### config.mk
export PLATFORM = asap7
export DESIGN_NAME = mem_timer
export DESIGN_NICKNAME = d
export VERILOG_FILES = /design/src/rtl/mem_timer_pkg.sv /design/src/rtl/mem_timer_prescaler.sv /design/src/rtl/mem_timer.sv
export SDC_FILE = /design/constraint.sdc
export NUM_CORES = 1
export LEC_CHECK = 0
export BUFFER_PORTS_ARGS = -buffer_cell BUFx2_ASAP7_75t_R
export CAP_MARGIN = 20
export CORE_MARGIN = 0.75
export CORE_UTILIZATION = 45
export CORNER = WC
export CTS_BUF_LIST = BUFx16f_ASAP7_75t_R
export DETAILED_ROUTE_END_ITERATION = 7
export GPL_TIMING_DRIVEN = 1
export PLACE_DENSITY = 0.67
export SYNTH_ARGS = -nofsm -noshare
export SYNTH_HDL_FRONTEND = slang
export SYNTH_HIERARCHICAL = 1
export SYNTH_MINIMUM_KEEP_SIZE = 0
export SYNTH_SLANG_ARGS = --single-unit
### constraint.sdc
# times in ps, capacitances in fF
create_clock -name clk -period 2070 [get_ports clk]
set_clock_uncertainty 15 [all_clocks]
set_input_delay 207 -clock clk [delete_from_list [all_inputs] [get_ports clk]]
set_output_delay 207 -clock clk [all_outputs]
set_load 0.5 [all_outputs]
### src/rtl/mem_timer_pkg.sv
// ============================================================================
//  Module      : mem_timer_pkg
//  Description : Register offsets, CTRL bit indices and reset constants shared
//                by the memory-mapped timer and its prescaler.
//  Revision    : 1.0 - initial release
// ============================================================================
`default_nettype none

package mem_timer_pkg;

  localparam logic [1:0] TMR_CTRL  = 2'h0;
  localparam logic [1:0] TMR_COUNT = 2'h1;
  localparam logic [1:0] TMR_CMP   = 2'h2;
  localparam logic [1:0] TMR_PRESC = 2'h3;

  localparam int EN       = 0;
  localparam int IE       = 1;
  localparam int PERIODIC = 2;
  localparam int PEND     = 3;

  localparam int          PRESC_W = 16;
  localparam logic [31:0] CMP_RST = 32'hFFFF_FFFF;

endpackage

`default_nettype wire

### src/rtl/mem_timer_prescaler.sv
// ============================================================================
//  Module      : timer_prescaler
//  Description : Free-running divider; asserts tick once every PRESC+1 enabled
//                cycles and restarts on a clear request.
//  Revision    : 1.0 - initial release
// ============================================================================
`default_nettype none

module timer_prescaler
  import mem_timer_pkg::*;
(
  input  logic               clk,
  input  logic               rst_n,
  input  logic               en,
  input  logic               clr,
  input  logic [PRESC_W-1:0] presc,
  output logic               tick
);

  logic [PRESC_W-1:0] r_psc;

  assign tick = en && (r_psc == presc);

  always_ff @(posedge clk or negedge rst_n) begin
    if (!rst_n) begin
      r_psc <= '0;
    end else if (!en || clr || tick) begin
      r_psc <= '0;
    end else begin
      r_psc <= r_psc + 1'b1;
    end
  end

endmodule

`default_nettype wire

### src/rtl/mem_timer.sv
// ============================================================================
//  Module      : mem_timer
//  Description : Data-bus timer peripheral: prescaled 32-bit up-counter with
//                compare match, one-shot/periodic modes and level interrupt.
//  Revision    : 1.0 - initial release
// ============================================================================
`default_nettype none

module mem_timer
  import mem_timer_pkg::*;
#(
  parameter logic [31:0] BASE_ADDR = 32'h1000_0000
) (
  input  logic        clk,
  input  logic        rst_n,
  input  logic        we_i,
  input  logic [31:0] waddr_i,
  input  logic [31:0] wdata_i,
  input  logic [31:0] raddr_i,
  output logic [31:0] rdata_o,
  output logic        int_o
);

  localparam logic [27:0] c_base_tag = BASE_ADDR[31:4];

  logic               r_en;
  logic               r_ie;
  logic               r_periodic;
  logic               r_pend;
  logic [31:0]        r_count;
  logic [31:0]        r_cmp;
  logic [PRESC_W-1:0] r_presc;

  logic        w_whit, w_rhit;
  logic        w_wr_ctrl, w_wr_count, w_wr_cmp, w_wr_presc;
  logic        w_tick, w_tick_eff, w_match;
  logic        w_en_nxt, w_pend_nxt;
  logic [31:0] w_count_nxt;
  logic        w_unused_addr_lsbs;

  assign w_unused_addr_lsbs = ^{waddr_i[1:0], raddr_i[1:0]};

  assign w_whit     = we_i && (waddr_i[31:4] == c_base_tag);
  assign w_rhit     = (raddr_i[31:4] == c_base_tag);
  assign w_wr_ctrl  = w_whit && (waddr_i[3:2] == TMR_CTRL);
  assign w_wr_count = w_whit && (waddr_i[3:2] == TMR_COUNT);
  assign w_wr_cmp   = w_whit && (waddr_i[3:2] == TMR_CMP);
  assign w_wr_presc = w_whit && (waddr_i[3:2] == TMR_PRESC);

  timer_prescaler u_prescaler (
    .clk   (clk),
    .rst_n (rst_n),
    .en    (r_en),
    .clr   (w_wr_count || w_wr_presc),
    .presc (r_presc),
    .tick  (w_tick)
  );

  // A software COUNT write owns the cycle: the tick is dropped, no match.
  assign w_tick_eff = w_tick && !w_wr_count;
  assign w_match    = w_tick_eff && (r_count == r_cmp);

  always_comb begin
    w_count_nxt = r_count;
    if (w_wr_count) begin
      w_count_nxt = wdata_i;
    end else if (w_tick_eff) begin
      w_count_nxt = (w_match && r_periodic) ? 32'd0 : r_count + 32'd1;
    end
  end

  always_comb begin
    w_en_nxt = r_en;
    if (w_wr_ctrl) begin
      w_en_nxt = wdata_i[EN];
    end else if (w_match && !r_periodic) begin
      w_en_nxt = 1'b0;
    end
  end

  // Hardware set beats a same-cycle write-1-to-clear.
  always_comb begin
    w_pend_nxt = r_pend;
    if (w_match) begin
      w_pend_nxt = 1'b1;
    end else if (w_wr_ctrl && wdata_i[PEND]) begin
      w_pend_nxt = 1'b0;
    end
  end

  always_ff @(posedge clk or negedge rst_n) begin
    if (!rst_n) begin
      r_en       <= 1'b0;
      r_ie       <= 1'b0;
      r_periodic <= 1'b0;
      r_pend     <= 1'b0;
      r_count    <= '0;
      r_cmp      <= CMP_RST;
      r_presc    <= '0;
    end else begin
      r_en    <= w_en_nxt;
      r_pend  <= w_pend_nxt;
      r_count <= w_count_nxt;
      if (w_wr_ctrl) begin
        r_ie       <= wdata_i[IE];
        r_periodic <= wdata_i[PERIODIC];
      end
      if (w_wr_cmp) begin
        r_cmp <= wdata_i;
      end
      if (w_wr_presc) begin
        r_presc <= wdata_i[PRESC_W-1:0];
      end
    end
  end

  assign int_o = r_pend && r_ie;

  always_comb begin
    rdata_o = '0;
    if (w_rhit) begin
      case (raddr_i[3:2])
        TMR_CTRL:  rdata_o = {28'd0, r_pend, r_periodic, r_ie, r_en};
        TMR_COUNT: rdata_o = r_count;
        TMR_CMP:   rdata_o = r_cmp;
        default:   rdata_o = {{(32-PRESC_W){1'b0}}, r_presc};
      endcase
    end
  end

endmodule

`default_nettype wire

==> results.ini, run 1 <==
[cells_and_area]
insertedDiodeCount=0
num-nets-final=1078
syn2layout_area_growth_pct=16.0
layoutNonFillerInstCount=1095
drive_gt1_share_pct=36.9
fill_cells=1303
fin_area_um2=121

[worst_setup_path]
ff2ff_path_depth=14
path_buf_inv=4
cp-start-kind=flop
cp.depth=14
crit_path_end_kind=flop
worst-setup-path-type=reg -> reg
max_stage_delay_ps=106
critPathArrivalTime_ps=988
cp_max_fo=13
critPathMostFrequentCell=OR4x1
crit_family=simple AND/OR/NAND/NOR gates
crit_chain=INVx1 > XNOR2x2 > OR4x1 > OR4x1 > NOR2x1 > BUFx2 > INVx1 > AO21x1 > OR4x1 > OR4x1 > OR4x1 > BUFx2 > OA211x2 > AO221x1
cp_slowest_cell=OR4x1
critPathRequiredTime_ps=2110

[synthesis]
yosys-top-cells-area=DFFASRHQNx1 (36%), OA21x2 (7.4%), NAND2x1 (5.4%), INVx1 (3.6%), AND2x2 (3.4%)
synth_warnings=33
yosysUniqueCellTypes=34
async_flop_share_pct=100
synth_compound_gate_area_share_pct=24.3
synth_cells=785
synth-seq-cells=100
synthSimpleGateAreaFrac_pct=25.2
synth_comb_area_leader=simple AND/OR/NAND/NOR gates
synth_most_common_cell=DFFASRHQNx1
synth_top_flop_cell=DFFASRHQNx1
seq_area_frac_synth_pct=36.3
yosys.area.top_type=DFFASRHQNx1
synth_top_area_share_pct=36.3
synth-adder-area-share_pct=0
syn_area_per_cell_um2=0.133
synth_common_cells=DFFASRHQNx1 (100), INVx1 (85), OA21x2 (76)
synth-xor-area-share_pct=6.31
syn-cell-area_um2=104

[timing]
tightest_slew_ps=237
maxSlewHeadroom_pct=26.0
finalSetupTns_ps=0
fmax_ghz=1.06
finalSetupViolations=0
rsz0062_at_grt=no
holdWs_ps=94.8
slew_viol_final=0
fin_crit_sh_pct=45.8
fin_crit_ps=948
hold_violations=0

[clocking]
cts_hold_buffers=0
cts_buffers=9
cts_setup_buffers=0
cts_tree=done
cts_resized=0
clock-sinks=100
clk_pin_slew_ps=17
cts.path.max_buffers=2
h-tree-depth=3
cts_root_buf=BUFx16f
insertion_delay_ps=68

[route]
ant_nets=0
routed_wirelength_um=2660
drt_first_pass_iters=4
post-route-drc-count=0
drt_iter0_drc=260
route.detailed.wl_per_inst_um=2.43
vias_per_cell=7.76
route.vias.total=8497

[pwr]
p_per_area_nw_per_um2=661
total_power_mw=0.0801
ir_worst_vdd_mv=0.465
p_leak_nw=1470

[status]
outcome=completed

[hold_path]
whs_path_depth=2
min_path_type=reg -> reg

[global_routing]
overflow=0
grt_pass1_vias=7466
grt_max_degree=61
grt_pass1_wl_um=4030
gr-usage-all-layers_pct=11.4

[placement]
dp_cells=1080
dpl-instance-area_um2=118
hpwl_um=2020
gp_congestion=0.616
io_buffers=127

[die]
die_area_um2=280
initial_core_util_pct=45.4
rows=56
die_y_um=16.7
die_w_um=16.7
core_um2=230
ioPinCount=132

[flow_run]
maxCapViolations=0

[registers in the layout, summed over array words and instances (netlist names)]
name / cells
r_cmp: 32
r_presc: 16
r_count: 32
r_ie: 1
r_periodic: 1
r_en: 1
r_pend: 1
u_prescaler/r_psc: 16
[worst paths after layout]
kind | from | end | slack, ps
hold reg to reg | u_prescaler/r_psc[14] | u_prescaler/r_psc[14] | 95
hold / removal | u_prescaler/r_psc[14] | u_prescaler/r_psc[14] | 95
setup / recovery | r_presc[12] | r_count[17] | 1122
setup reg to reg | r_presc[12] | r_count[17] | 1122
min in group asynchronous | rst_n | r_count[17] | 155
max in group asynchronous | rst_n | r_cmp[14] | 1637
[layer usage]
layer  wire length, um  up-vias  share of wire, %  GRT usage [%]
M6                   0        0                 0              0
M2                1040     4783                39           28.4
M3                1300      573                49           22.8
M7                   0        -                 0              0
M1                   -     3081                 -              -
M5                  53        0               2.0           2.35
M4                 265       60                10           1.93
[through the flow]
step / worst slack [ps] / util, %
global route: 1093 / 52.6
finish: 1122 / 52.6
global placement: 1137 / 51.2
floorplan: 1314 / -
detailed placement: 1134 / 51.2
CTS: 1131 / 52.6
[cell usage in the layout, fill, tap and decap left out, types with 5 or more instances in the layout]
master         n
OAI22x1       18
OR4x1         31
NOR2x1        28
OR5x1         19
DFFASRHQNx1  100
OA211x2       30
TIEHIx1      100
NAND2x1       65
BUFx16f        9
INVx2          5
OR3x1         36
AO21x1        29
AND2x2        41
XOR2x2        22
AO32x1         7
AND3x1        31
OR2x2         13
OA21x2        76
XNOR2x2       18
INVx1         88
AO221x1       24
AND4x1        10
OAI21x1        5
AO22x1        23
BUFx2        137
[logic make-up after synthesis]
| family | Yosys count |
|---|---|
| other | 2 |
| buffers and inverters | 142 |
| xor gates and xnor gates | 41 |
| and+or+nand+nor | 283 |
| DFF | 100 |
| AOI/OAI and AO/OA | 217 |
[worst register-to-register path: stages (launching register included)]
cell         delay (ps)
DFFASRHQNx1          99
INVx1                32
XNOR2x2              59
OR4x1                57
OR4x1                70
NOR2x1               19
BUFx2                64
INVx1                56
AO21x1               42
OR4x1                58
OR4x1                59
OR4x1               106
BUFx2                79
OA211x2              76
AO221x1              47
[where the power goes]
group / leakage, nW / switching [mW] / internal [mW]
combinational: 1170 / 0.00462 / 0.00295
clock: 67.2 / 0.0171 / 0.0239
sequential: 233 / 0.00000267 / 0.0301
total: 1470 / 0.0217 / 0.0570
[layout make-up]
class / count / area, um^2 / area share (%)
Tie cell: 100 / 4.37 / 3.61
Sequential cell: 100 / 37.9 / 31.3
Timing Repair Buffer: 139 / 10.2 / 8.41
Tap cell: 112 / 3.27 / 2.70
Clock buffer: 9 / 2.89 / 2.38
Multi-Input combinational cell: 541 / 58.3 / 48.1
Clock inverter: 6 / 0.321 / 0.265
Inverter: 88 / 3.89 / 3.21
Power figures use the tool's default switching activity.
==> run 2, diff against run 1 <==
Clock period 2070 ps to 920 ps, I/O delays scaled along.
==> run 2 against run 1 <==
Combinational power is 110% higher. Worst setup slack got worse by 1000 ps. Sequential share of layout area is 0.060 points lower. Highest routed layer unchanged. Clock power increased by 130%. Hold slack worse by 61 ps.
==> results.ini, run 2 (same netlist as run 1, synthesis figures left out) <==
[global_routing]
grt_util_m3_pct=22.8  ; -0.054 points
gr-usage-all-layers_pct=11.4  ; +0.075 points
busiest_layer=M2
grtUsagem2_pct=27.8  ; -0.65 points
grt_util_m4_pct=2.94  ; +1.0 points
grt_pass1_vias=7474  ; +0.11%
grt_max_degree=65  ; +6.6%
grt_pass1_wl_um=4040  ; about the same
overflow=0  ; unchanged

[clocking]
clk_pin_slew_ps=18  ; about the same
cts_root_buf=BUFx16f
cts.path.max_buffers=2  ; unchanged
clock-sinks=100  ; unchanged
cts_setup_buffers=0  ; unchanged
cts_tree=done
h-tree-depth=3  ; unchanged
cts_buffers=9  ; unchanged
cts_resized=0  ; unchanged
cts_hold_buffers=0  ; unchanged
insertion_delay_ps=69  ; about the same

[timing]
fin_crit_sh_pct=91.7  ; +46 points
rsz0062_at_grt=no
maxSlewHeadroom_pct=22.6  ; -3.4 points
setup_ws_ps=76.6  ; -1046 ps
tightest_slew_ps=248  ; +11.0 ps
hold_violations=0  ; unchanged
slew_viol_final=0  ; unchanged
fmax_ghz=1.19  ; +12%
finalSetupTns_ps=0  ; unchanged
fin_crit_ps=843  ; -104 ps
finalSetupViolations=0  ; unchanged

[hold_path]
min_path_type=in -> async

[pwr]
ir_worst_vdd_mv=1.11  ; +140%
p_leak_nw=1470  ; +0.36%
p_per_area_nw_per_um2=1490  ; +120%
total_power_mw=0.181  ; +130%

[worst_setup_path]
critPathArrivalTime_ps=886  ; -103 ps
crit_chain=INVx1 > XNOR2x2 > OR4x1 > OR4x1 > NOR2x1 > INVx1 > AO21x1 > OR4x1 > OR4x1 > OR4x1 > BUFx2 > AO21x1 > AO32x1
critPathMostFrequentCell=OR4x1
cp-start-kind=flop
critPathRequiredTime_ps=962  ; -1148 ps
max_stage_delay_ps=115  ; +9 ps
cp_slowest_cell=OR4x1
crit_family=simple AND/OR/NAND/NOR gates
path_buf_inv=3  ; -1
worst-setup-path-type=reg -> reg
crit_path_end_kind=flop
cp_max_fo=14  ; +1

[route]
drt_first_pass_iters=4  ; unchanged
routed_wirelength_um=2670  ; +0.41%
route.detailed.wl_per_inst_um=2.44  ; +0.23%
post-route-drc-count=0  ; unchanged
vias_per_cell=7.78  ; +0.30%
ant_nets=0  ; unchanged
route.vias.total=8538  ; +0.48%
drt_iter0_drc=217  ; -17%

[placement]
place_ws_ps=89.4  ; -1045 ps
gp_congestion=0.618  ; +0.42%
hpwl_um=2020  ; -0.10%
dp_cells=1081  ; +0.093%
io_buffers=127  ; unchanged

[cells_and_area]
insertedDiodeCount=0  ; unchanged
final_util_pct=52.7  ; +0.10 points
layoutNonFillerInstCount=1097  ; +0.18%
mostFrequentLayoutCells=BUFx2 (137), DFFASRHQNx1 (100), TIEHIx1 (100)
syn2layout_area_growth_pct=16.2
num-nets-final=1079  ; +0.093%
reg_top3=r_cmp (32), r_count (32)
final_common_cell=BUFx2
drive_gt1_share_pct=37.2  ; +0.23 points

[die]
rows=56  ; unchanged
core_um2=230  ; unchanged
initial_core_util_pct=45.4  ; unchanged
die_area_um2=280  ; unchanged
ioPinCount=132  ; unchanged
die_y_um=16.7  ; unchanged
die_w_um=16.7  ; unchanged

[flow_run]
maxCapViolations=0  ; unchanged

[status]
outcome=completed

[run 2: changes by cell type in the layout (fill, tap and decap cells not counted), sizes merged]
| cell | delta |
|---|---|
| INV | +1 |
| BUF | +1 |
[run 2: where the power goes]
group / leakage, nW / total [mW] / switching [mW] / internal, mW
clock: 69.3 / 0.0943 / 0.0400 / 0.0543
combinational: 1170 / 0.0183 / 0.0104 / 0.00669
sequential: 233 / 0.0680 / 0.00000614 / 0.0678
[run 2: worst paths after layout]
check                                      start                     to  slack, ps  cells after the start
min                                        rst_n            r_count[18]         34                      1
min reg2reg                u_prescaler/r_psc[14]  u_prescaler/r_psc[14]         97                      2
min in group clk                     wdata_i[26]              r_cmp[26]         45                      2
max                                  r_presc[11]            r_count[22]         77                     13
max reg2reg                          r_presc[11]            r_count[22]         77                     13
max in group asynchronous                  rst_n              r_cmp[14]        615                      2
[run 2: worst register-to-register path: stages, from the launching register on]
cell and delay, ps:
DFFASRHQNx1 98, INVx1 31, XNOR2x2 60, OR4x1 57, OR4x1 67, NOR2x1 27, INVx1 34, AO21x1 40
OR4x1 59, OR4x1 59, OR4x1 115, BUFx2 82, AO21x1 43, AO32x1 45
[run 2: final cells by class]
class	instances	area (um^2)
fill	1307	109
multi-input combinational	541	58.3
sequential	100	37.9
timing repair buffer	140	10.3
tie	100	4.37
inverter	88	3.89
tap	112	3.27
clock buffer	9	2.89
clock inverter	7	0.437
[run 2: per-stage QoR]
step | area (um^2) | hold WS [ps]
CTS | 121 | 43.9
global placement | 118 | 93.9
finish | 121 | 33.8
floorplan | 109 | 34.2
detailed placement | 118 | 95.3
global route | 121 | 39.1
[run 2: routing by layer]
metal	wire [um]	vias to the layer above	share of wire, %
M2	996	4746	37
M7	0	-	0
M5	67	0	2.5
M6	0	0	0
M4	319	72	12
M3	1290	636	48
M1	-	3084	-
==> run 3, diff against run 2 <==
Settings changed: CELL_PAD_IN_SITES_DETAIL_PLACEMENT set to 0, CELL_PAD_IN_SITES_GLOBAL_PLACEMENT set to 1, PLACE_DENSITY 0.67 to not set, PLACE_DENSITY_LB_ADDON set to 0.1.
==> run 3 against run 2 <==
Die area unchanged. First-iteration DRC count is 12% higher. Hold slack got worse by 0.86 ps. Flip-flop and latch count is the same. Count of clock-buffer cells in the layout is the same. Sequential power hardly changed. Total power increased by 2.9%. Register-to-register slack worse by 3 ps.
==> results.ini, run 3 (same netlist as run 1, synthesis figures left out) <==
[placement]
hpwl_um=2120  ; +4.7%
gp_congestion=0.623  ; +0.73%
dpl-instance-area_um2=118  ; +0.11%
io_buffers=127  ; unchanged

[timing]
fin_crit_sh_pct=92.0  ; +0.35 points
finalSetupTns_ps=0  ; unchanged
rsz0062_at_grt=no
fmax_ghz=1.18  ; -0.38%
maxSlewHeadroom_pct=24.8  ; +2.2 points
tightest_slew_ps=241  ; -7.08 ps
fin_crit_ps=847  ; +3.17 ps
hold_violations=0  ; unchanged
finalSetupViolations=0  ; unchanged
slew_viol_final=0  ; unchanged

[worst_setup_path]
critPathArrivalTime_ps=888  ; +3 ps
critPathRequiredTime_ps=962  ; about the same
crit_chain=INVx1 > XNOR2x2 > OR4x1 > OR4x1 > NOR2x1 > INVx1 > AO21x1 > OR4x1 > OR4x1 > OR4x1 > BUFx2 > AO21x1 > AO32x1
crit_path_end_kind=flop
cp.depth=13  ; unchanged
reg2reg_to=r_count[22]
cp_slowest_cell=OR4x1
crit_family=simple AND/OR/NAND/NOR gates
ff2ff_path_depth=13  ; unchanged
max_stage_delay_ps=119  ; +3 ps
cp-start-kind=flop
worst-setup-path-type=reg -> reg
reg2reg_setup_slack_ps=73  ; -3 ps
r2r-start=r_presc[11]
critPathMostFrequentCell=OR4x1
path_buf_inv=3  ; unchanged
cp_max_fo=15  ; +1

[clocking]
clk_pin_slew_ps=19  ; about the same
cts_resized=0  ; unchanged
cts_setup_buffers=0  ; unchanged
insertion_delay_ps=69  ; about the same
cts_root_buf=BUFx16f
cts_tree=done
cts.path.max_buffers=2  ; unchanged
h-tree-depth=3  ; unchanged
cts_buffers=9  ; unchanged
clock-sinks=100  ; unchanged
cts_hold_buffers=0  ; unchanged

[route]
post-route-drc-count=0  ; unchanged
ant_nets=0  ; unchanged
wl_m2_um=1100  ; +10%
drt_first_pass_iters=4  ; unchanged
route.vias.total=8471  ; -0.78%
route.detailed.wl_per_inst_um=2.50  ; +2.7%
wl_m4_um=261  ; -18%
drt_iter0_drc=244  ; +12%
top_layer_used=M5
routed_wirelength_um=2750  ; +2.8%
m3_wirelength_um=1340  ; +3.8%
vias_per_cell=7.71  ; -0.97%

[global_routing]
grt_pass1_wl_um=4170  ; +3.3%
grt_pass1_vias=7503  ; +0.39%
gr-usage-all-layers_pct=11.9  ; +0.48 points
grt_max_degree=60  ; -7.7%
overflow=0  ; unchanged

[pwr]
p_leak_nw=1480  ; +0.53%
p_per_area_nw_per_um2=1530  ; +2.6%
total_power_mw=0.186  ; +2.9%
ir_worst_vdd_mv=1.06  ; -4.9%

[cells_and_area]
insertedDiodeCount=0  ; unchanged
drive_gt1_share_pct=37.5  ; +0.33 points
syn2layout_area_growth_pct=16.5
final_common_cell=BUFx2
mostFrequentLayoutCells=BUFx2 (140), DFFASRHQNx1 (100), TIEHIx1 (100)
fin_area_um2=122  ; +0.28%
num-nets-final=1081  ; +0.19%
fill_cells=1356  ; +3.7%
reg_top3=r_cmp (32), r_count (32)

[die]
rows=56  ; unchanged
ioPinCount=132  ; unchanged
die_area_um2=280  ; unchanged
initial_core_util_pct=45.4  ; unchanged
die_w_um=16.7  ; unchanged
core_um2=230  ; unchanged
die_y_um=16.7  ; unchanged

[hold_path]
min_path_type=in -> async

[status]
outcome=completed

[flow_run]
maxCapViolations=0  ; unchanged

-- run 3: layout make-up --
cell class,count,area [um^2],share of cell area [%]
inverter,88,3.89,3.20
sequential,100,37.9,31.1
tap,112,3.27,2.68
timing repair buffer,142,10.4,8.57
multi-input combinational,541,58.3,47.9
tie,100,4.37,3.59
clock buffer,9,2.89,2.37
clock inverter,7,0.642,0.527
-- run 3: layer usage --
metal  vias to the layer above  GRT usage, %
M7                           -             0
M6                           0             0
M5                           0          2.09
M4                          53          2.34
M3                         538          23.9
M2                        4793          29.9
M1                        3087             -
-- run 3: stage by stage --
| step | cells | util, % | hold slack [ps] | setup WS (ps) |
|---|---|---|---|---|
| floorplan | 883 | - | 34.2 | 166 |
| global placement | 1083 | 51.3 | 95.0 | 87.4 |
| detailed placement | 1083 | 51.3 | 93.4 | 84.0 |
| CTS | 1099 | 52.9 | 41.0 | 79.2 |
| global route | 1099 | 52.9 | 36.0 | 51.4 |
| finish | 1099 | 52.9 | 32.9 | 73.4 |
-- run 3: worst max-delay path by stage --
stage	startpoint	to	slack, ps
floorplan	r_presc[11]	r_count[11]	166
global placement	r_presc[13]	r_count[22]	87
detailed placement	r_presc[13]	r_count[28]	84
CTS	r_presc[11]	r_count[22]	79
global route	r_presc[1]	r_count[22]	51
finish	r_presc[11]	r_count[22]	73
-- run 3: report_power, final --
part,internal [mW],switching [mW],leakage (nW)
Sequential,0.0677,0.00000606,233
Combinational,0.00672,0.0104,1170
Clock,0.0558,0.0437,74.3
